$ cat config.mk
export PLATFORM = asap7
export DESIGN_NAME = dnmr_manager
export DESIGN_NICKNAME = d
export VERILOG_FILES = /design/src/rtl/dnmr_pkg.sv /design/src/rtl/dnmr_fault_tracker.sv /design/src/rtl/dnmr_manager.sv
export SDC_FILE = /design/constraint.sdc
export NUM_CORES = 1
export LEC_CHECK = 0
export BUFFER_PORTS_ARGS = -buffer_cell BUFx2_ASAP7_75t_R
export CORE_AREA = 1.5 1.5 15.3 15.5
export CORNER = TC
export DETAILED_ROUTE_END_ITERATION = 12
export DIE_AREA = 0 0 16.8 17
export GPL_TIMING_DRIVEN = 0
export PLACE_DENSITY = 0.52
export SYNTH_ARGS = -nofsm -noshare
export SYNTH_HDL_FRONTEND = slang
export SYNTH_SLANG_ARGS = --single-unit
$ cat constraint.sdc
# times in ps, capacitances in fF
create_clock -name clk -period 910 [get_ports clk]
set_input_delay 136.5 -clock clk [delete_from_list [all_inputs] [get_ports clk]]
set_output_delay 136.5 -clock clk [all_outputs]
set_load 3 [all_outputs]
$ cat src/rtl/dnmr_pkg.sv
// -----------------------------------------------------------------------------
// dnmr_pkg
// Shared definitions for the dynamic N-modular redundancy manager.
//   dnmr_state_t : manager operating mode, also driven out on mode_o
//   CNT_INC      : fault counter step when a replica disagrees with the vote
//   CNT_DEC      : fault counter leak when a replica agrees with the vote
// -----------------------------------------------------------------------------
package dnmr_pkg;

    typedef enum logic [2:0] {
        ST_SIMPLEX = 3'd0,
        ST_WARMUP  = 3'd1,
        ST_VOTE    = 3'd2,
        ST_DUPLEX  = 3'd3,
        ST_FAIL    = 3'd4
    } dnmr_state_t;

    localparam int CNT_INC = 2;
    localparam int CNT_DEC = 1;

endpackage

$ cat src/rtl/dnmr_fault_tracker.sv
// -----------------------------------------------------------------------------
// dnmr_fault_tracker
// Leaky saturating disagreement counter plus sticky health bit for one replica.
// Ports:
//   clk, rst   : clock, synchronous active-high reset
//   disagree   : replica output differs from the vote this cycle
//   count_en   : counting allowed (manager is voting)
//   clear      : restore the replica to healthy with a zero count
//   o_healthy  : replica is still trusted
//   o_retire   : this edge will retire the replica (combinational look-ahead)
// -----------------------------------------------------------------------------
module dnmr_fault_tracker #(
    parameter int FAULT_TH = 8,
    parameter int CW       = $clog2(FAULT_TH + 2)
) (
    input  logic clk,
    input  logic rst,
    input  logic disagree,
    input  logic count_en,
    input  logic clear,
    output logic o_healthy,
    output logic o_retire
);
    import dnmr_pkg::*;

    logic [CW-1:0] r_cnt;
    logic          r_healthy;
    logic [CW:0]   w_cnt_next;

    // One spare bit keeps the post-increment value exact before the
    // threshold compare; the counter itself never exceeds FAULT_TH+1.
    always_comb begin
        w_cnt_next = '0;
        if (disagree) begin
            w_cnt_next = {1'b0, r_cnt} + (CW+1)'(CNT_INC);
        end else if (r_cnt >= CW'(CNT_DEC)) begin
            w_cnt_next = {1'b0, r_cnt} - (CW+1)'(CNT_DEC);
        end
    end

    assign o_retire  = count_en && r_healthy && (w_cnt_next >= (CW+1)'(FAULT_TH));
    assign o_healthy = r_healthy;

    // A retired replica freezes its count until cleared.
    always_ff @(posedge clk) begin
        if (rst || clear) begin
            r_cnt     <= '0;
            r_healthy <= 1'b1;
        end else if (count_en && r_healthy) begin
            r_cnt <= w_cnt_next[CW-1:0];
            if (o_retire) begin
                r_healthy <= 1'b0;
            end
        end
    end

endmodule

$ cat src/rtl/dnmr_manager.sv
// -----------------------------------------------------------------------------
// dnmr_manager
// Dynamic N-modular redundancy manager: enables one or all healthy replicas,
// votes their outputs bitwise, retires replicas that keep disagreeing and
// degrades VOTE -> DUPLEX -> SIMPLEX/FAIL.
// Ports:
//   clk, rst      : clock, synchronous active-high reset
//   hr_req        : request redundant operation
//   clear_faults  : pulse, restore every replica to healthy
//   rep_data      : replica outputs, replica i at [i*W +: W]
//   en            : replica enables (decode of state and health mask)
//   data_o        : registered voted/selected data
//   valid_o       : data_o is trustworthy
//   miscompare    : registered DUPLEX disagreement
//   healthy       : per-replica health mask
//   fault_irq     : one-cycle pulse when a replica is newly retired
//   mode_o        : current state code
// -----------------------------------------------------------------------------
module dnmr_manager #(
    parameter int N          = 3,
    parameter int W          = 8,
    parameter int FAULT_TH   = 8,
    parameter int WARMUP_CYC = 4
) (
    input  logic           clk,
    input  logic           rst,
    input  logic           hr_req,
    input  logic           clear_faults,
    input  logic [N*W-1:0] rep_data,
    output logic [N-1:0]   en,
    output logic [W-1:0]   data_o,
    output logic           valid_o,
    output logic           miscompare,
    output logic [N-1:0]   healthy,
    output logic           fault_irq,
    output logic [2:0]     mode_o
);
    import dnmr_pkg::*;

    localparam int CW  = $clog2(FAULT_TH + 2);
    localparam int HW  = $clog2(N + 1);
    localparam int PW  = (N > 1) ? $clog2(N) : 1;
    localparam int WCW = $clog2(WARMUP_CYC + 2);

    dnmr_state_t    r_state;
    logic [WCW-1:0] r_wcnt;
    logic [W-1:0]   r_data;
    logic           r_valid;
    logic           r_mis;
    logic           r_irq;

    logic [N-1:0]   w_healthy;
    logic [N-1:0]   w_retire;
    logic [N-1:0]   w_disagree;
    logic [PW-1:0]  w_prim;
    logic [PW-1:0]  w_sec;
    logic [W-1:0]   w_prim_data;
    logic [W-1:0]   w_sec_data;
    logic [HW-1:0]  w_hcnt;
    logic [HW-1:0]  w_hcnt_post;
    logic [W-1:0]   w_vote;
    logic [HW-1:0]  w_ones;

    // Primary is the lowest-index healthy replica; secondary is the highest,
    // which in DUPLEX is the other surviving replica.
    always_comb begin
        w_prim = '0;
        w_sec  = '0;
        for (int i = N - 1; i >= 0; i--) begin
            if (w_healthy[i]) w_prim = PW'(i);
        end
        for (int i = 0; i < N; i++) begin
            if (w_healthy[i]) w_sec = PW'(i);
        end
    end

    assign w_prim_data = rep_data[int'(w_prim)*W +: W];
    assign w_sec_data  = rep_data[int'(w_sec)*W +: W];

    always_comb begin
        w_hcnt      = '0;
        w_hcnt_post = '0;
        for (int i = 0; i < N; i++) begin
            w_hcnt      = w_hcnt + HW'(w_healthy[i]);
            w_hcnt_post = w_hcnt_post + HW'(w_healthy[i] & ~w_retire[i]);
        end
    end

    // Bitwise majority over healthy replicas; an exact tie (even count)
    // falls back to the primary's bit.
    always_comb begin
        w_vote = '0;
        w_ones = '0;
        for (int b = 0; b < W; b++) begin
            w_ones = '0;
            for (int i = 0; i < N; i++) begin
                if (w_healthy[i] && rep_data[i*W + b]) w_ones = w_ones + 1'b1;
            end
            if ({w_ones, 1'b0} > {1'b0, w_hcnt}) begin
                w_vote[b] = 1'b1;
            end else if ({w_ones, 1'b0} == {1'b0, w_hcnt}) begin
                w_vote[b] = w_prim_data[b];
            end
        end
    end

    genvar g;
    generate
        for (g = 0; g < N; g++) begin : g_track
            assign w_disagree[g] = (rep_data[g*W +: W] != w_vote);
            dnmr_fault_tracker #(
                .FAULT_TH (FAULT_TH),
                .CW       (CW)
            ) u_track (
                .clk       (clk),
                .rst       (rst),
                .disagree  (w_disagree[g]),
                .count_en  (r_state == ST_VOTE),
                .clear     (clear_faults),
                .o_healthy (w_healthy[g]),
                .o_retire  (w_retire[g])
            );
        end
    endgenerate

    // Enables follow the registered state; SIMPLEX isolates the lowest set
    // health bit so only the primary runs.
    always_comb begin
        en = '0;
        case (r_state)
            ST_SIMPLEX: en = w_healthy & ~(w_healthy - 1'b1);
            ST_WARMUP,
            ST_VOTE,
            ST_DUPLEX:  en = w_healthy;
            default:    en = '0;
        endcase
    end

    function automatic dnmr_state_t stateFromCount(input logic [HW-1:0] c);
        if (c >= HW'(3))      return ST_VOTE;
        else if (c == HW'(2)) return ST_DUPLEX;
        else if (c == HW'(1)) return ST_SIMPLEX;
        else                  return ST_FAIL;
    endfunction

    // Mode FSM with registered data/valid/miscompare/irq. clear_faults
    // overrides whatever transition the current state picked.
    always_ff @(posedge clk) begin
        if (rst) begin
            r_state <= ST_SIMPLEX;
            r_wcnt  <= '0;
            r_data  <= '0;
            r_valid <= 1'b0;
            r_mis   <= 1'b0;
            r_irq   <= 1'b0;
        end else begin
            r_irq <= (|w_retire) && !clear_faults;
            r_mis <= 1'b0;
            case (r_state)
                ST_SIMPLEX: begin
                    r_data  <= w_prim_data;
                    r_valid <= (w_hcnt != '0);
                    if (hr_req) begin
                        r_state <= ST_WARMUP;
                        r_wcnt  <= WCW'(WARMUP_CYC);
                    end
                end
                ST_WARMUP: begin
                    r_data  <= w_prim_data;
                    r_valid <= 1'b1;
                    if (!hr_req) begin
                        r_state <= ST_SIMPLEX;
                    end else if (r_wcnt <= WCW'(1)) begin
                        r_wcnt  <= '0;
                        r_state <= (w_hcnt >= HW'(3)) ? ST_VOTE :
                                   (w_hcnt == HW'(2)) ? ST_DUPLEX : ST_SIMPLEX;
                    end else begin
                        r_wcnt <= r_wcnt - 1'b1;
                    end
                end
                ST_VOTE: begin
                    r_data  <= w_vote;
                    r_valid <= 1'b1;
                    r_state <= hr_req ? stateFromCount(w_hcnt_post) : ST_SIMPLEX;
                end
                ST_DUPLEX: begin
                    r_data  <= w_prim_data;
                    r_mis   <= (w_prim_data != w_sec_data);
                    r_valid <= (w_prim_data == w_sec_data);
                    if (!hr_req) r_state <= ST_SIMPLEX;
                end
                ST_FAIL: begin
                    r_valid <= 1'b0;
                end
                default: begin
                    r_state <= ST_SIMPLEX;
                    r_valid <= 1'b0;
                end
            endcase
            if (clear_faults) begin
                r_state <= ST_SIMPLEX;
                r_wcnt  <= '0;
            end
        end
    end

    assign data_o     = r_data;
    assign valid_o    = r_valid;
    assign miscompare = r_mis;
    assign fault_irq  = r_irq;
    assign healthy    = w_healthy;
    assign mode_o     = r_state;

endmodule

==> results of run 1 <==
worst max-delay path, cell delays in order (launching register included):
cell	delay, ps
DFFHQNx1	91
FAx1	49
BUFx2	42
INVx1	45
OA31x2	51
OA211x2	34
OR4x1	37
OR4x1	49
BUFx6f	28
AO21x1	26
OR2x2	24
BUFx3	22
FAx1	46
INVx1	13
AND4x1	31
OR3x1	18
AND3x1	25
power breakdown:
part	total (mW)	switching, mW	internal, mW
Sequential	0.0425	0.000520	0.0420
Clock	0.0287	0.0146	0.0141
Combinational	0.0409	0.0190	0.0218
worst max-delay path by stage:
| stage | cells after the start | endpoint | from | slack [ps] |
|---|---|---|---|---|
| floorplan | 16 | mode_o[0] | rep_data[11] | 324 |
| global placement | 16 | mode_o[0] | g_track[0].u_track.o_healthy | 264 |
| detailed placement | 16 | mode_o[0] | g_track[0].u_track.o_healthy | 265 |
| CTS | 16 | mode_o[0] | g_track[0].u_track.o_healthy | 263 |
| global route | 16 | mode_o[0] | g_track[0].u_track.o_healthy | 240 |
| finish | 16 | mode_o[0] | g_track[0].u_track.o_healthy | 258 |
logic make-up (layout without fill, tap and decap cells):
kind of cell | Yosys count | count (layout) | share of synthesized area (%)
xor gates and xnor gates | 34 | 34 | 8.50
DFF | 32 | 32 | 14.4
AOI/OAI and AO/OA | 197 | 197 | 36.5
and+or+nand+nor | 167 | 167 | 24.9
buffers and inverters | 120 | 154 | 12.1
adders and majority gates | 16 | 16 | 3.46
layer usage:
layer | GRT usage, % | up-vias | share of wire [%]
M7 | 0 | - | 0
M6 | 0 | 0 | 0
M5 | 1.67 | 0 | 3.0
M4 | 1.40 | 49 | 7.1
M3 | 15.8 | 333 | 50
M2 | 17.7 | 3073 | 40
M1 | - | 2076 | -
area by class of cell:
type                    count  area share [%]
multi-input cells         414            67.6
flip-flops and latches     32            13.2
plain buffers              61            7.43
well taps                 102            4.22
inverters                  59            3.75
repair buffers             26            2.69
clock buffers               8            1.10
cells in the mapped netlist (all sizes together) (11+ instances only):
master	count
BUF	61
INV	59
OA21	55
OA211	45
NAND2	34
XNOR2	34
AO21	33
DFFHQN	32
AND3	31
NOR2	25
AND2	19
OR4	17
MAJ	14
AND4	12
OAI21	11
stage by stage:
stage / area (µm²) / power (mW) / utilization [%] / std cells / hold slack (ps)
2_1_floorplan: 64.8 / 0.0791 / - / 566 / 73.3
5_1_grt: 70.5 / 0.116 / 37.2 / 702 / 80.7
4_1_cts: 70.5 / 0.113 / 37.2 / 702 / 77.0
3_3_place_gp: 69.7 / 0.0846 / 36.7 / 694 / 76.5
6_report: 70.5 / 0.112 / 37.2 / 702 / 76.8
3_5_place_dp: 69.7 / 0.0849 / 36.7 / 694 / 75.7
layout by cell type (no fill, tap or decap), types with 3 or more instances in the layout:
master,instances
AND2x2,18
AND3x1,31
AND4x1,11
AO21x1,33
AO22x1,7
AOI211x1,3
AOI21x1,5
AOI22x1,7
BUFx2,75
BUFx3,8
BUFx4,5
BUFx6f,4
DFFHQNx1,32
INVx1,56
MAJx2,14
NAND2x1,33
NOR2x1,25
NOR3x1,10
OA211x2,45
OA21x2,55
OA222x2,8
OA22x2,8
OA31x2,10
OAI21x1,11
OR2x2,4
OR3x1,9
OR4x1,16
XNOR2x1,4
XNOR2x2,30
state kept, by name, indices dropped and copies added, names as in the netlist:
| name | cells |
|---|---|
| fault_irq | 1 |
| data_o | 8 |
| miscompare | 1 |
| r_wcnt | 3 |
| valid_o | 1 |
| mode_o | 3 |
| g_track.u_track.r_cnt | 12 |
| g_track.u_track.o_healthy | 3 |
==> out/results.tsv, run 1 <==
metric	value	unit
Initial DRT Pass Iterations	6	
Worst setup SP type	flip-flop	
GP Congestion	0.576	
CTS tree	built	
Routed wire per std cell	2.61	µm
Via Count	5531	
area of the multi-input gates	47.6	µm²
Root Driver	BUFx4	
die extent in y	17	µm
post-synth top area share	14.4	%
cts hold-fix bufs	0	
grt total ovfl	0	
Nets	629	
Area growth syn-to-layout	8.71	%
n_diodes	0	
register area	9.33	µm²
fin. max-slew vios	0	
Rel. slew slack	70.2	%
max-cap viol count	0	
# rows	51	
htree depth	2	
final worst-path cycle share	71.7	%
Yosys Warn Count	1	
pin count of the biggest net entering global routing	11	
dpl hpwl	1.38	mm
Final Hold Fails	0	
initial cell density of the core	34.2	%
fillers	980	
Leak Pwr	66.7	nW
IO buf count	26	
slack of the critical path	258	ps
Critical R2R Capture	mode_o[0]	
area leader, netlist	DFFHQNx1	
VDD IR max	0.560	mV
Remaining DRCs	0	
clock latency on the worst-skew pair	55	ps
total routed wirelength	1.83	mm
pwr/cell area	1590	mW/mm²
largest buffer count on any clock path	2	
reg-to-reg setup timing slack	258	ps
hold path depth	2	
DR WL M3	906	µm
layout cell share with drive strength beyond 1	49.7	%
Mean Syn Cell Area	0.115	µm²
number of post-CTS setup repair buffers	0	
synthesized instance count	566	
IO Pins	48	
GRT Util Overall	7.60	%
synthesis-stage register bit count	32	
Vias/cell	7.88	
Max Freq	1530	MHz
Setup CP Type	reg -> reg	
post-synth net total	596	
Die ar.	286	µm²
core area	190	µm²
CTS sink cnt	32	
WP data arrival	695	ps
critical hold path startpoint	g_track[2].u_track.r_cnt[0]	
Final ANT Viol Nets	0	
Hold WC Path Type	reg -> reg	
Reg-to-Reg Start	g_track[0].u_track.o_healthy	
initial DRC count	158	
vias in the first global route	5041	
number of CTS-inserted buffers	5	
Seq/Total Area, Yosys	14.4	%
first-pass GRT wire length	2.74	mm
Yosys cell types	44	
predominant post-synthesis flop cell	DFFHQNx1	
DIE WIDTH	16.8	µm
asr flop ratio synth	0	%
Worst EP required	953	ps
Clock Pin Slew Worst Setup and Hold Paths	21	ps
Synth Cell Area	64.8	µm²
Period minus WS final	652	ps
M4 WL post-DR	130	µm
# resized after CTS	0	
RSZ-0062 raised after global routing	false	
Final Setup Violations	0	
post-place setup slack	265	ps
Crit. End Element	flip-flop	
Routed M2 length	738	µm
Worst Hold Path EP	g_track[2].u_track.r_cnt[0]	
Least-Margin Pin Slew	95.5	ps
Fin Setup TNS	0	ps
Layout Skew	2.91	ps
synth top area cells	DFFHQNx1 14%, OA21x2 8.7%, OA211x2 8.1%	
Reg2Reg Depth	16	
status	finished clean	
critical path fanouts, max	10	
(Power assumes the default switching activity.)
==> inputs of run 2 (changes only) <==
ABC_AREA = 1   (was not set)
CORE_AREA = 1.5 1.5 13.9 14.1   (was 1.5 1.5 15.3 15.5)
DIE_AREA = 0 0 15.4 15.6   (was 0 0 16.8 17)
PLACE_DENSITY = 0.54   (was 0.52)
clock period = 600 ps   (was 910 ps; I/O delays follow)
==> run 2 against run 1 <==
  * Fmax grew 19%
  * Clock skew up 0.43 ps
  * Area after synthesis is 19% lower
  * Synthesized cell count down 16%
  * Global-route usage down 1.2 points
  * Count of clock-buffer cells in the layout unchanged
==> out/results.tsv, run 2 <==
metric	value	unit	change
status	finished clean		
number of CTS-inserted buffers	5		unchanged
Final Setup Violations	0		unchanged
CTS tree	built		
Die ar.	240	µm²	-16%
commonest non-fill, non-tap cell in the layout	INVx1		
initial DRC count	40		-75%
Root Driver	BUFx4		
clock latency on the worst-skew pair	57	ps	+2 ps
CTS sink cnt	32		unchanged
WP data arrival	598	ps	-97 ps
total power	187	µW	+67%
Reg2Reg Depth	16		unchanged
Vias/cell	6.57		-17%
Commonest cells post-synth	67 x INVx1, 53 x AOI21x1, 51 x NOR2x1		
area leader, netlist	DFFHQNx1		
Layout Skew	3.34	ps	+0.434 ps
Synth Cell Area	52.2	µm²	-19%
Crit. End Element	flip-flop		
Setup CP Type	reg -> reg		
simple-gate share of the synthesized area	28.3	%	+3.3 points
initial cell density of the core	34.0	%	-0.19 points
hold path depth	2		unchanged
critical hold path startpoint	rst		
Remaining DRCs	0		unchanged
Hold WC Path Type	in -> reg		
Initial DRT Pass Iterations	4		-2
post-synth net total	504		-15%
adder-cell share of the synthesized area	2.54	%	-0.92 points
predominant post-synthesis flop cell	DFFHQNx1		
count leader, synth	INVx1		
Leak Pwr	51.3	nW	-23%
GP Congestion	0.540		-6.4%
Reg-to-Reg Start	g_track[0].u_track.o_healthy		
# rows	46		-9.8%
cts hold-fix bufs	0		unchanged
dpl hpwl	993	µm	-28%
delay of the slowest critical-path stage	84	ps	-7 ps
total routed wirelength	1.26	mm	-31%
synth top area cells	DFFHQNx1 18%, AOI21x1 12%, XOR2x2 10%		
number of post-CTS setup repair buffers	0		unchanged
VDD IR max	1.08	mV	+93%
Fin Setup TNS	0	ps	unchanged
Routed wire per std cell	2.03	µm	-22%
Least-Margin Pin Slew	133	ps	+37.1 ps
M4 WL post-DR	77	µm	-41%
Area growth syn-to-layout	13.7	%	
IO Pins	48		unchanged
vias in the first global route	3851		-24%
Slowest cell on crit path	DFFHQNx1		
fillers	834		-15%
Worst EP required	652	ps	-301 ps
core area	154	µm²	-19%
final worst-path cycle share	91.1	%	+19 points
Critical R2R Capture	mode_o[0]		
Worst setup SP type	flip-flop		
design area	59.3	µm²	-16%
DR WL M3	615	µm	-32%
max reg flops	12		unchanged
Yosys cell types	35		-20%
Seq/Total Area, Yosys	17.9	%	+3.5 points
Routed M2 length	523	µm	-29%
max-cap viol count	0		unchanged
critical path cell sequence	FAx1 -> INVx1 -> AOI21x1 -> MAJx2 -> AOI21x1 -> XOR2x2 -> NAND2x1 -> NOR2x1 -> NAND2x1 -> OAI21x1 -> NAND2x1 -> FAx1 -> INVx1 -> AO32x1 -> OAI21x1 -> AOI21x1		
Nets	558		-11%
Final Hold Fails	0		unchanged
pin count of the biggest net entering global routing	11		unchanged
Max Freq	1830	MHz	+19%
largest buffer count on any clock path	2		unchanged
xor and xnor area share after synthesis	11.4	%	+2.9 points
Period minus WS final	546	ps	-106 ps
Clock Pin Slew Worst Setup and Hold Paths	22	ps	about the same
reg-to-reg setup timing slack	54	ps	-204 ps
Biggest register	g_track.u_track.r_cnt		
fin. max-slew vios	0		unchanged
layout cell share with drive strength beyond 1	33.1	%	-17 points
pwr/cell area	3150	mW/mm²	+98%
Via Count	4083		-26%
GRT Util Overall	6.41	%	-1.2 points
synthesis-stage register bit count	32		unchanged
die extent in y	15.6	µm	-8.2%
post-synth top area share	17.9	%	+3.5 points
first-pass GRT wire length	1.97	mm	-28%
compound-cell area share of the yosys netlist	30.8	%	-5.7 points
n_diodes	0		unchanged
Yosys Warn Count	1		unchanged
Mean Syn Cell Area	0.110	µm²	-3.8%
largest family of logic cells by synthesized area	compound AO/OA/AOI/OAI gates		
synthesized instance count	474		-16%
Cell Area, Placed	58.3	µm²	-16%
critical path fanouts, max	10		unchanged
DIE WIDTH	15.4	µm	-8.3%
IO buf count	47		+81%
grt total ovfl	0		unchanged
# resized after CTS	0		unchanged
most frequent cells in the layout	67 x INVx1, 59 x BUFx2, 53 x AOI21x1, 51 x NOR2x1, 45 x NAND2x1		
asr flop ratio synth	0	%	unchanged
RSZ-0062 raised after global routing	false		
Rel. slew slack	58.6	%	-12 points
Worst Hold Path EP	valid_o		
htree depth	2		unchanged
Final ANT Viol Nets	0		unchanged
run 2: changes by cell type in the layout (fill, tap and decap cells not counted), moves of 11 or more:
cell | previous run | this run
NAND2x1 | 33 | 45
OA21x2 | 55 | 22
OR4x1 | 16 | 1
OA211x2 | 45 | 2
BUFx2 | 75 | 59
AND3x1 | 31 | 18
XNOR2x2 | 30 | 2
NOR2x1 | 25 | 51
INVx1 | 56 | 67
XOR2x2 | 0 | 34
AOI21x1 | 5 | 53
run 2: critical path, delay by kind of cell (launching register included):
kind                       cells  cell delay [ps]
buffers and inverters          2               83
adders and majority gates      3              114
and+or+nand+nor                4               95
xor gates and xnor gates       1               34
AOI/OAI and AO/OA              6              126
DFF                            1               84
run 2: kinds of logic after synthesis:
logic type,count (synthesis)
flip-flops,32
AO/OA/AOI/OAI,149
XOR/XNOR,37
AND/OR/NAND/NOR,160
buffers and inverters,87
adder cells (fa/ha/maj),9
run 2: worst max-delay path by stage:
stage / from / end / cells after the start
final: g_track[0].u_track.o_healthy / mode_o[0] / 16
after global routing: g_track[0].u_track.o_healthy / mode_o[0] / 16
after CTS: g_track[0].u_track.o_healthy / mode_o[0] / 16
after detailed placement: g_track[0].u_track.o_healthy / mode_o[0] / 16
after global placement: g_track[0].u_track.o_healthy / mode_o[0] / 16
after floorplan: g_track[0].u_track.o_healthy / mode_o[0] / 16
run 2: final cells by class:
class	count	area, µm²	share of cell area, %
buffer	16	1.52	2.56
inverter	71	3.22	5.43
tap	92	2.68	4.52
sequential	32	9.33	15.7
multi-input combinational	355	38.1	64.3
timing repair buffer	47	3.43	5.77
clock buffer	8	1.04	1.74
run 2: stage by stage:
step,setup slack (ps),cells,hold WS [ps],util (%)
after global routing,31.8,621,42.6,38.6
after CTS,50.9,621,44.3,38.6
final,53.5,621,46.2,38.6
after global placement,52.3,613,69.2,38.0
after floorplan,110,474,66.4,-
after detailed placement,52.4,613,68.8,38.0
run 2: layer usage:
metal | global-route usage, % | share of wire (%)
M7 | 0 | 0
M6 | 0 | 0
M5 | 1.87 | 3.5
M4 | 2.02 | 6.1
M3 | 13.1 | 49
M2 | 14.1 | 42
run 2: power by group:
part,internal (mW),total [mW],switching (mW)
combinational,0.0309,0.0647,0.0338
clock,0.0320,0.0560,0.0240
sequential,0.0652,0.0665,0.00124
